`src/rtl/reset_sequencer.sv`:
```
// rtl/reset_sequencer.sv - staged reset release with ready handshake, bounded retry and sticky fault
module reset_sequencer #(
    parameter int NUM_STAGES    = 3,
    parameter int STAGE_DELAY   = 16,
    parameter int READY_TIMEOUT = 4096,
    parameter int MAX_RETRY     = 2
) (
    input  logic                  clk_i,
    input  logic                  resetn_i,
    input  logic [NUM_STAGES-1:0] stage_ready_i,
    output logic [NUM_STAGES-1:0] rst_stage_n_o,
    output logic                  seq_done_o,
    output logic                  timeout_err_o,
    output logic [2:0]            fail_stage_o,
    output logic                  busy_o
);

    localparam int CNT_MAX = (STAGE_DELAY > READY_TIMEOUT) ? STAGE_DELAY : READY_TIMEOUT;
    localparam int CW      = $clog2(CNT_MAX);

    localparam logic [CW-1:0] DELAY_LAST   = CW'(STAGE_DELAY - 1);
    localparam logic [CW-1:0] TIMEOUT_LAST = CW'(READY_TIMEOUT - 1);
    localparam logic [2:0]    LAST_IDX     = 3'(NUM_STAGES - 1);
    localparam logic [3:0]    RETRY_MAX    = 4'(MAX_RETRY);

    typedef enum logic [1:0] {
        S_DELAY,
        S_WAIT,
        S_DONE,
        S_FAULT
    } state_t;

    state_t                state;
    logic [2:0]            idx;
    logic [CW-1:0]         cnt;
    logic [3:0]            retry;
    logic [NUM_STAGES-1:0] stage_mask;
    logic                  ready_sel;

    // One-hot of the active stage; only its ready bit is ever looked at.
    assign stage_mask = NUM_STAGES'(1) << idx;
    assign ready_sel  = |(stage_ready_i & stage_mask);

    always_ff @(posedge clk_i or negedge resetn_i) begin
        if (!resetn_i) begin
            state         <= S_DELAY;
            idx           <= '0;
            cnt           <= '0;
            retry         <= '0;
            rst_stage_n_o <= '0;
            seq_done_o    <= 1'b0;
            timeout_err_o <= 1'b0;
            fail_stage_o  <= '0;
            busy_o        <= 1'b1;
        end else begin
            case (state)
                S_DELAY: begin
                    if (cnt == DELAY_LAST) begin
                        rst_stage_n_o <= rst_stage_n_o | stage_mask;
                        cnt           <= '0;
                        state         <= S_WAIT;
                    end else begin
                        cnt <= cnt + 1'b1;
                    end
                end
                S_WAIT: begin
                    // Ready takes priority over a coincident timeout.
                    if (ready_sel) begin
                        if (idx == LAST_IDX) begin
                            seq_done_o <= 1'b1;
                            busy_o     <= 1'b0;
                            state      <= S_DONE;
                        end else begin
                            idx   <= idx + 3'd1;
                            retry <= '0;
                            cnt   <= '0;
                            state <= S_DELAY;
                        end
                    end else if (cnt == TIMEOUT_LAST) begin
                        rst_stage_n_o <= rst_stage_n_o & ~stage_mask;
                        cnt           <= '0;
                        if (retry < RETRY_MAX) begin
                            retry <= retry + 4'd1;
                            state <= S_DELAY;
                        end else begin
                            timeout_err_o <= 1'b1;
                            fail_stage_o  <= idx;
                            busy_o        <= 1'b0;
                            state         <= S_FAULT;
                        end
                    end else begin
                        cnt <= cnt + 1'b1;
                    end
                end
                default: begin
                    // DONE and FAULT are terminal until the next reset.
                end
            endcase
        end
    end

endmodule

```
`config.mk`:
```
export PLATFORM = asap7
export DESIGN_NAME = reset_sequencer
export DESIGN_NICKNAME = d
export VERILOG_FILES = /design/src/rtl/reset_sequencer.sv
export SDC_FILE = /design/constraint.sdc
export NUM_CORES = 1
export LEC_CHECK = 0
export BUFFER_PORTS_ARGS = -buffer_cell BUFx2_ASAP7_75t_R
export CORE_ASPECT_RATIO = 2
export CORE_UTILIZATION = 59
export CORNER = WC
export DETAILED_ROUTE_END_ITERATION = 7
export GPL_TIMING_DRIVEN = 0
export PLACE_DENSITY_LB_ADDON = 0.25
export SLEW_MARGIN = 20
export SYNTH_ARGS = -nofsm -noshare
export SYNTH_HDL_FRONTEND = slang
export SYNTH_SLANG_ARGS = --single-unit
```
`constraint.sdc`:
```
# times in ps, capacitances in fF
create_clock -name clk_i -period 640 [get_ports clk_i]
set_input_delay 96 -clock clk_i [delete_from_list [all_inputs] [get_ports clk_i]]
set_output_delay 96 -clock clk_i [all_outputs]
set_load 0.5 [all_outputs]
```
==> flow_metrics.py, run 1 <==
metrics = {
    "power_and_ir_drop": {
        "irDropWorstVdd_mv": 1.39,
        "power.leakage_uw": 0.309,
        "report.power.total_uw": 61.0,
        "p_per_area_nw_per_um2": 2080,
    },
    "die": {
        "fp-row-count": 33,
        "design.portCount": 14,
        "die_width_um": 6.55,
        "dieHeight_um": 11.1,
        "fp.dieArea_um2": 72.8,
        "coreArea_um2": 39.9,
        "initial_core_util_pct": 61.3,
    },
    "clock_network": {
        "clkLatencyLatePin_ps": 75,
        "cts_made_buffers": 5,
        "cts.repair.resized": 0,
        "cts_max_path_buffers": 2,
        "clockRootBuffer": "BUFx2",
        "cts.repair_timing.setup_buffer_count": 0,
        "cts_tree": "done",
        "cts.sink_count": 30,
        "h-tree-depth": 2,
        "cts.clk_slew.worst_paths_ps": 46,
        "hold_buffers": 0,
    },
    "yosys": {
        "asyncSetResetFlopFracSynth_pct": 100,
        "yosys.cell_types.count": 31,
        "syn-instance-count": 172,
        "ys_warn_count": 1,
        "synth.ff_latch_count": 30,
        "yosysSeqAreaShare_pct": 46.5,
        "ys.flop_type": "DFFASRHQNx1",
        "netlist_area_um2": 24.5,
        "synth_area_per_cell_um2": 0.142,
    },
    "place": {
        "finalWeightedCongestion": 0.525,
        "io_buffers": 13,
        "post_dp_cell_area_um2": 28.6,
        "detailedPlacementHpwl_um": 344,
        "detailedPlace.worstSlack_ps": 156,
        "dpl.cell_count": 280,
    },
    "grt": {
        "grt_pass1_wl_um": 743,
        "grt_remaining_overflow": 0,
        "grt_start_max_net_pins": 31,
        "grt_pass1_vias": 1740,
        "grt.total_usage_pct": 7.94,
    },
    "final_layout": {
        "layout-area-overhead-vs-synth_pct": 20.1,
        "final_design_area_no_fill_um2": 29.4,
        "final_layout_size_suffix_gt1_share_pct": 29.9,
        "num_antenna_cells": 0,
        "nFillCells": 216,
        "final-seq-area_um2": 11.4,
        "multi_input_area_um2": 11.5,
        "finalNonFillerCells": 287,
        "design.final.nets": 226,
    },
    "setup_path": {
        "worst-r2r-setup-slack_ps": 142,
        "setup.worst_path.class": "flop to flop",
        "path_buf_inv": 1,
        "rr_endpoint": "rst_stage_n_o[2]$_DFFE_PN0P_",
        "arrival_ps": 567,
        "reg2regPathDepth": 6,
        "critical_path_endpoint": "rst_stage_n_o[2]$_DFFE_PN0P_",
        "timing.critical_path.max_delay_family": "simple AND/OR/NAND/NOR gates",
        "critical_path.endpoint_type": "flop",
        "critPathMostFrequentCell": "OR4x1",
        "critPathLaunchType": "flop",
        "critical_path.startpoint": "cnt[2]$_DFFE_PN0P_",
        "worst_path_largest_cell_delay_ps": 121,
        "worst-path-max-fanout": 4,
        "r2r_start": "cnt[2]$_DFFE_PN0P_",
        "cp_cell_sequence": "OR4x1 > OR4x1 > AO21x1 > OR5x1 > AO32x1 > BUFx3",
        "cp.required_ps": 708,
        "standard_cell_with_the_maximum_stage_delay_on_the_critical_path": "DFFASRHQNx1",
        "number_of_cells_on_the_critical_path": 6,
    },
    "hold_path": {
        "min-delay-path-class": "input pin to async pin",
    },
    "drt": {
        "wire_length_per_cell_after_detailed_routing_um": 1.55,
        "drt_iter0_markers": 52,
        "drt_drc_violations_left": 0,
        "detailroute.wirelength.m3_um": 265,
        "vias": 1754,
        "drt-vias-per-instance": 6.11,
        "routed_wirelength_um": 444,
        "wl_m4_um": 23,
        "detail-route-antenna-nets": 0,
        "detailedRoute.firstPassIterationCount": 2,
        "wl_m2_um": 140,
    },
    "timing": {
        "period_needed_ps": 498,
        "fin_setup_tns_ps": 0,
        "relSlewSlack_pct": 36.3,
        "fin_crit_sh_pct": 77.8,
        "slew_violations": 0,
        "transition_at_the_pin_with_the_smallest_max_transition_slack_ps": 204,
        "timing.clock.skew_ps": 8.40,
        "hold_viol": 0,
        "worst_slack_ps": 142,
        "setup_repair_after_global_routing_missed_its_margin": "false",
        "report.final.setup_viol": 0,
        "fmax_mhz": 2010,
    },
    "run_status": {
        "status": "completed",
    },
    "run": {
        "maxCapViolCount": 0,
    },
}
==> per-stage QoR <==
stage / hold slack [ps] / utilization [%]
detailed placement: 87.8 / 71.7
finish: 48.7 / 73.6
global placement: 81.4 / 71.7
CTS: 49.6 / 73.6
floorplan: 53.2 / -
global route: 50.0 / 73.6
==> logic make-up after synthesis <==
family / after synthesis / share of synthesized area, %
buffers and inverters: 30 / 6.25
AND/OR/NAND/NOR: 70 / 26.8
XOR/XNOR: 5 / 3.28
other: 1 / 0.179
AO/OA/AOI/OAI: 36 / 17.0
flip-flops: 30 / 46.5
==> layer usage <==
metal,global-route usage (%),part of all wire [%]
M2,14.2,32
M5,2.94,3.4
M6,0,0
M3,19.2,60
M4,1.59,5.2
M7,0,0
==> report_power, final <==
group / internal [µW] / switching (µW) / total, µW
combinational: 0.875 / 2.88 / 3.99
clock: 16.4 / 14.1 / 30.6
sequential: 26.4 / 0 / 26.4
total: 43.7 / 17.0 / 61.0
==> how the worst min path moves through the flow <==
stage	start	end	slack, ps
2_1_floorplan	resetn_i	busy_o$_DFFE_PN1P_	53
3_3_place_gp	timeout_err_o$_DFFE_PN0P_	timeout_err_o$_DFFE_PN0P_	81
3_5_place_dp	timeout_err_o$_DFFE_PN0P_	timeout_err_o$_DFFE_PN0P_	88
4_1_cts	resetn_i	timeout_err_o$_DFFE_PN0P_	50
5_1_grt	resetn_i	timeout_err_o$_DFFE_PN0P_	50
6_report	resetn_i	timeout_err_o$_DFFE_PN0P_	49
==> area by class of cell <==
type	instances	share of cell area, %
buffer	6	1.54
clock buffer	7	2.63
inverter	24	3.67
multi-input combinational	111	39.2
sequential	30	38.7
tap	66	6.55
tie	30	4.46
timing repair buffer	13	3.22
==> sequential cells by signal, indices dropped and copies added, names as in the netlist <==
register / cells
retry: 4
fail_stage_o: 3
idx: 3
rst_stage_n_o: 3
cnt: 12
seq_done_o: 1
state: 2
timeout_err_o: 1
busy_o: 1
==> cell usage after synthesis, types with 2 or more instances <==
library cell	instances	area, µm²
INVx2	2	0.117
OAI21x1	3	0.350
OA211x2	3	0.350
NOR2x1	5	0.437
DFFASRHQNx1	30	11.4
AND4x1	6	0.612
INVx1	22	0.962
BUFx2	5	0.365
NAND2x1	13	1.14
AO21x1	9	0.787
AND5x1	2	0.233
AO211x2	2	0.467
AO22x1	3	0.394
OR5x1	2	0.233
XNOR2x2	3	0.481
AND2x2	13	1.14
OR4x1	5	0.510
OR4x2	3	0.350
XOR2x2	2	0.321
OA21x2	11	1.12
AND3x1	9	0.787
OR3x1	10	0.875
==> layout by cell type, fill, tap and decap left out, drive strengths merged <==
master     count
DFFASRHQN     30
TIEHI         30
BUF           26
INV           24
AND2          13
NAND2         13
OA21          11
OR3           10
AO21           9
AND3           9
OR4            8
AND4           6
NOR2           5
AO22           3
OAI21          3
XNOR2          3
OA211          3
AO211          2
OR5            2
AND5           2
XOR2           2
AOI211         1
NOR3           1
OR2            1
AOI22          1
AO32           1
AO221          1
AOI21          1
Power figures use the tool's default switching activity.
==> run 2, diff against run 1 <==
- clock period: 640 -> 500 ps (I/O delays scaled with it)
==> flow_metrics.py, run 2 (synthesis gave the netlist of run 1 again) <==
metrics = {
    "run_status": {
        "status": "completed",
    },
    "setup_path": {
        "path_buf_inv": 1,
        "setup.worst_path.class": "flop to flop",
        "arrival_ps": 560,
        "critPathLaunchType": "flop",
        "cp_cell_sequence": "OR4x1 > OR4x1 > AO21x1 > OR5x1 > AO32x1 > BUFx3",
        "cp.required_ps": 568,
        "worst-path-max-fanout": 4,
        "standard_cell_with_the_maximum_stage_delay_on_the_critical_path": "DFFASRHQNx1",
        "worst_path_largest_cell_delay_ps": 117,
        "critical_path.endpoint_type": "flop",
        "critPathMostFrequentCell": "OR4x1",
        "timing.critical_path.max_delay_family": "simple AND/OR/NAND/NOR gates",
    },
    "final_layout": {
        "layout.cells.most_common_list": "BUFx2 (32), DFFASRHQNx1 (30), TIEHIx1 (30)",
        "largestRegisters": "cnt (12), retry (4)",
        "nFillCells": 226,
        "final_layout_size_suffix_gt1_share_pct": 32.6,
        "final_design_area_no_fill_um2": 30.0,
        "registers.top_by_ff_count": "cnt",
        "flip_flop_count_of_the_largest_register_after_layout": 12,
        "final-seq-area_um2": 11.4,
        "num_antenna_cells": 0,
        "final_common_cell": "BUFx2",
        "multi_input_area_um2": 11.5,
        "layout-area-overhead-vs-synth_pct": 22.8,
        "design.final.nets": 235,
    },
    "timing": {
        "slew_violations": 0,
        "fmax_mhz": 2030,
        "hold_viol": 0,
        "transition_at_the_pin_with_the_smallest_max_transition_slack_ps": 201,
        "report.final.setup_viol": 0,
        "fin_setup_tns_ps": 0,
        "setup_repair_after_global_routing_missed_its_margin": "false",
        "fin_hold_ws_ps": 27.9,
        "relSlewSlack_pct": 37.1,
        "period_needed_ps": 492,
        "fin_crit_sh_pct": 98.3,
        "timing.clock.skew_ps": 8.63,
    },
    "die": {
        "coreArea_um2": 39.9,
        "dieHeight_um": 11.1,
        "fp-row-count": 33,
        "fp.dieArea_um2": 72.8,
        "design.portCount": 14,
        "die_width_um": 6.55,
        "initial_core_util_pct": 61.3,
    },
    "drt": {
        "wl_m2_um": 138,
        "detailedRoute.firstPassIterationCount": 3,
        "wl_m4_um": 24,
        "detail-route-antenna-nets": 0,
        "drt_iter0_markers": 53,
        "drt-vias-per-instance": 5.97,
        "drt_drc_violations_left": 0,
        "wire_length_per_cell_after_detailed_routing_um": 1.52,
        "detailroute.wirelength.m3_um": 272,
        "vias": 1767,
        "routed_wirelength_um": 450,
    },
    "clock_network": {
        "h-tree-depth": 2,
        "hold_buffers": 0,
        "cts.repair.resized": 0,
        "cts.repair_timing.setup_buffer_count": 0,
        "clockRootBuffer": "BUFx2",
        "cts.clk_slew.worst_paths_ps": 47,
        "cts_tree": "done",
        "cts_max_path_buffers": 2,
        "clkLatencyLatePin_ps": 75,
        "cts.sink_count": 30,
        "cts_made_buffers": 5,
    },
    "place": {
        "post_dp_cell_area_um2": 28.6,
        "io_buffers": 13,
        "detailedPlacementHpwl_um": 344,
        "finalWeightedCongestion": 0.525,
    },
    "grt": {
        "grt_remaining_overflow": 0,
        "grt_pass1_vias": 1740,
        "grt_start_max_net_pins": 31,
        "grt.total_usage_pct": 7.94,
        "grt_pass1_wl_um": 743,
    },
    "power_and_ir_drop": {
        "irDropWorstVdd_mv": 1.79,
        "p_per_area_nw_per_um2": 2600,
        "power.leakage_uw": 0.324,
    },
    "hold_path": {
        "min-delay-path-class": "input pin to async pin",
    },
    "run": {
        "maxCapViolCount": 0,
    },
}
[run 2: routing by layer]
layer  share of wire, %  vias to the layer above  GRT usage, %
M6                    0                        0             0
M1                    -                      679             -
M4                  5.3                       19          1.59
M2                   31                      975          14.2
M7                    0                        -             0
M5                  3.3                        0          2.94
M3                   60                       94          19.2
[run 2: area by class of cell]
class / instances / area share (%)
tie cells: 30 / 4.37
flip-flops and latches: 30 / 37.8
multi-input cells: 111 / 38.4
inverters: 24 / 3.59
plain buffers: 6 / 1.50
repair buffers: 22 / 5.34
clock buffers: 7 / 2.57
well taps: 66 / 6.40
[run 2: final timing paths]
kind | slack (ps) | cells past startpoint | endpoint | start
max | 8 | 6 | rst_stage_n_o[2]$_DFFE_PN0P_ | cnt[2]$_DFFE_PN0P_
min | 28 | 1 | cnt[8]$_DFFE_PN0P_ | resetn_i
max reg2reg | 8 | 6 | rst_stage_n_o[2]$_DFFE_PN0P_ | cnt[2]$_DFFE_PN0P_
min reg2reg | 85 | 1 | timeout_err_o$_DFFE_PN0P_ | timeout_err_o$_DFFE_PN0P_
max in group asynchronous | 374 | 1 | busy_o$_DFFE_PN1P_ | resetn_i
min in group clk_i | 56 | 3 | idx[1]$_DFFE_PN0P_ | stage_ready_i[1]
[run 2: through the flow]
stage	setup WS [ps]	cells	util, %	total power [µW]
after CTS	3.84	287	73.6	78.4
after floorplan	38.8	201	-	38.0
final	8.36	296	75.2	78.0
after global placement	18.2	280	71.7	39.8
after detailed placement	16.3	280	71.7	39.9
after global routing	0.440	296	75.2	80.7
[run 2: power breakdown]
| part | internal, µW | total [µW] | switching, µW |
|---|---|---|---|
| Clock | 21.0 | 39.1 | 18.1 |
| Sequential | 33.8 | 33.8 | 0 |
| Combinational | 1.12 | 5.06 | 3.69 |
==> run 3, diff against run 2 <==
- CORE_UTILIZATION: 59 -> 54
- clock period: 500 -> 410 ps (I/O delays scaled with it)
==> flow_metrics.py, run 3 (synthesis gave the netlist of run 1 again) <==
metrics = {
    "die": {
        "die_width_um": 6.76,
        "dieHeight_um": 11.5,
        "design.portCount": 14,
        "coreArea_um2": 43.1,
        "initial_core_util_pct": 56.8,
        "fp.dieArea_um2": 77.9,
        "fp-row-count": 34,
    },
    "final_layout": {
        "final_layout_size_suffix_gt1_share_pct": 42.1,
        "flip_flop_count_of_the_largest_register_after_layout": 12,
        "num_antenna_cells": 0,
        "finalNonFillerCells": 320,
        "largestRegisters": "cnt (12), retry (4)",
        "final_common_cell": "BUFx2",
        "design.final.nets": 256,
        "registers.top_by_ff_count": "cnt",
        "layout.cells.most_common_list": "BUFx2 (44), DFFASRHQNx1 (30), TIEHIx1 (30)",
        "nFillCells": 222,
        "layout-area-overhead-vs-synth_pct": 32.6,
    },
    "drt": {
        "routed_wirelength_um": 522,
        "detailedRoute.firstPassIterationCount": 2,
        "detailroute.wirelength.m3_um": 323,
        "wl_m2_um": 148,
        "vias": 1924,
        "wire_length_per_cell_after_detailed_routing_um": 1.63,
        "drt-vias-per-instance": 6.01,
        "drt_iter0_markers": 56,
        "wl_m4_um": 35,
        "drt_drc_violations_left": 0,
        "detail-route-antenna-nets": 0,
    },
    "place": {
        "io_buffers": 13,
        "detailedPlacementHpwl_um": 360,
        "finalWeightedCongestion": 0.519,
        "dpl.cell_count": 282,
    },
    "setup_path": {
        "worst_path_largest_cell_delay_ps": 105,
        "timing.critical_path.max_delay_family": "simple AND/OR/NAND/NOR gates",
        "worst-r2r-setup-slack_ps": -29,
        "reg2regPathDepth": 6,
        "setup.worst_path.class": "flop to flop",
        "standard_cell_with_the_maximum_stage_delay_on_the_critical_path": "DFFASRHQNx1",
        "rr_endpoint": "rst_stage_n_o[1]$_DFFE_PN0P_",
        "cp.required_ps": 481,
        "path_buf_inv": 1,
        "cp_cell_sequence": "OR4x2 > OR4x1 > AO21x1 > BUFx3 > OR4x2 > AO22x2",
        "worst-path-max-fanout": 3,
        "critPathMostFrequentCell": "OR4x2",
        "r2r_start": "cnt[7]$_DFFE_PN0P_",
        "critical_path.endpoint_type": "flop",
        "critPathLaunchType": "flop",
        "number_of_cells_on_the_critical_path": 6,
        "arrival_ps": 509,
    },
    "timing": {
        "fmax_mhz": 2280,
        "fin_crit_sh_pct": 107,
        "fin_hold_ws_ps": 16.4,
        "report.final.setup_viol": 20,
        "slew_violations": 0,
        "hold_viol": 0,
        "setup_repair_after_global_routing_missed_its_margin": "true",
        "period_needed_ps": 439,
        "timing.clock.skew_ps": 6.87,
        "relSlewSlack_pct": 35.1,
        "fin_setup_tns_ps": -230,
        "transition_at_the_pin_with_the_smallest_max_transition_slack_ps": 208,
        "worst_slack_ps": -28.6,
    },
    "clock_network": {
        "hold_buffers": 0,
        "cts_tree": "done",
        "cts.sink_count": 30,
        "cts_made_buffers": 5,
        "h-tree-depth": 2,
        "cts_max_path_buffers": 2,
        "clkLatencyLatePin_ps": 75,
        "clockRootBuffer": "BUFx2",
        "cts.clk_slew.worst_paths_ps": 43,
    },
    "hold_path": {
        "min-delay-path-class": "input pin to async pin",
    },
    "grt": {
        "grt_pass1_wl_um": 860,
        "grt_pass1_vias": 1904,
        "grt.total_usage_pct": 8.73,
        "grt_start_max_net_pins": 31,
        "grt_remaining_overflow": 0,
    },
    "run_status": {
        "status": "finished with violations",
        "violations": "negative setup slack",
    },
    "power_and_ir_drop": {
        "irDropWorstVdd_mv": 1.93,
        "p_per_area_nw_per_um2": 2950,
        "power.leakage_uw": 0.384,
    },
    "run": {
        "maxCapViolCount": 0,
    },
}
==> run 3: changes by cell type in the layout (fill, tap and decap cells not counted), sizes merged <==
cell	delta
BUF	+22
==> run 3: through the flow <==
| stage | total power [µW] | area, µm² | util (%) | setup slack [ps] |
|---|---|---|---|---|
| after floorplan | 46.3 | 25.7 | - | -49.9 |
| after global placement | 48.5 | 28.7 | 66.5 | -68.0 |
| after detailed placement | 48.6 | 28.7 | 66.5 | -69.5 |
| after CTS | 96.1 | 31.9 | 74.0 | -23.3 |
| after global routing | 98.6 | 32.5 | 75.3 | -34.0 |
| final | 95.9 | 32.5 | 75.3 | -28.6 |
==> run 3: worst reg2reg max path, stage delays in order (launching register included) <==
cell	delay (ps)
DFFASRHQNx1	105
OR4x2	77
OR4x1	74
AO21x1	45
BUFx3	31
OR4x2	62
AO22x2	42
==> run 3: repair_timing <==
item,4_1_cts,5_1_grt
setup buffers,26,6
setup endpoints to repair,24,22
resized for setup,16,4
pin swaps,17,20
==> run 3: layout make-up <==
type / count / area, µm² / area share [%]
Buffer: 4 / 0.437 / 1.35
Clock buffer: 8 / 0.816 / 2.52
Inverter: 24 / 1.11 / 3.41
Multi-Input combinational cell: 111 / 11.9 / 36.7
Sequential cell: 30 / 11.4 / 35.0
Tap cell: 68 / 1.98 / 6.11
Tie cell: 30 / 1.31 / 4.04
Timing Repair Buffer: 45 / 3.53 / 10.9
==> run 3: how the worst max path moves through the flow <==
stage	from	endpoint	slack, ps
global route	cnt[7]$_DFFE_PN0P_	rst_stage_n_o[0]$_DFFE_PN0P_	-34
floorplan	cnt[7]$_DFFE_PN0P_	rst_stage_n_o[2]$_DFFE_PN0P_	-50
CTS	cnt[10]$_DFFE_PN0P_	rst_stage_n_o[0]$_DFFE_PN0P_	-23
detailed placement	cnt[7]$_DFFE_PN0P_	rst_stage_n_o[2]$_DFFE_PN0P_	-70
global placement	cnt[0]$_DFFE_PN0P_	rst_stage_n_o[2]$_DFFE_PN0P_	-68
finish	cnt[7]$_DFFE_PN0P_	rst_stage_n_o[1]$_DFFE_PN0P_	-29
==> run 3: report_power, final <==
part,switching [µW],internal (µW),leakage (µW)
Combinational,4.65,1.50,0.308
Sequential,0,41.2,0.0628
Clock,22.3,25.9,0.0132
==> run 3: metal layers <==
layer / up-vias / track usage [%] / part of all wire, %
M2: 1062 / 16.0 / 28
M1: 722 / - / -
M7: - / 0 / 0
M4: 20 / 1.81 / 6.7
M5: 0 / 2.96 / 2.7
M3: 120 / 20.8 / 62
M6: 0 / 0 / 0
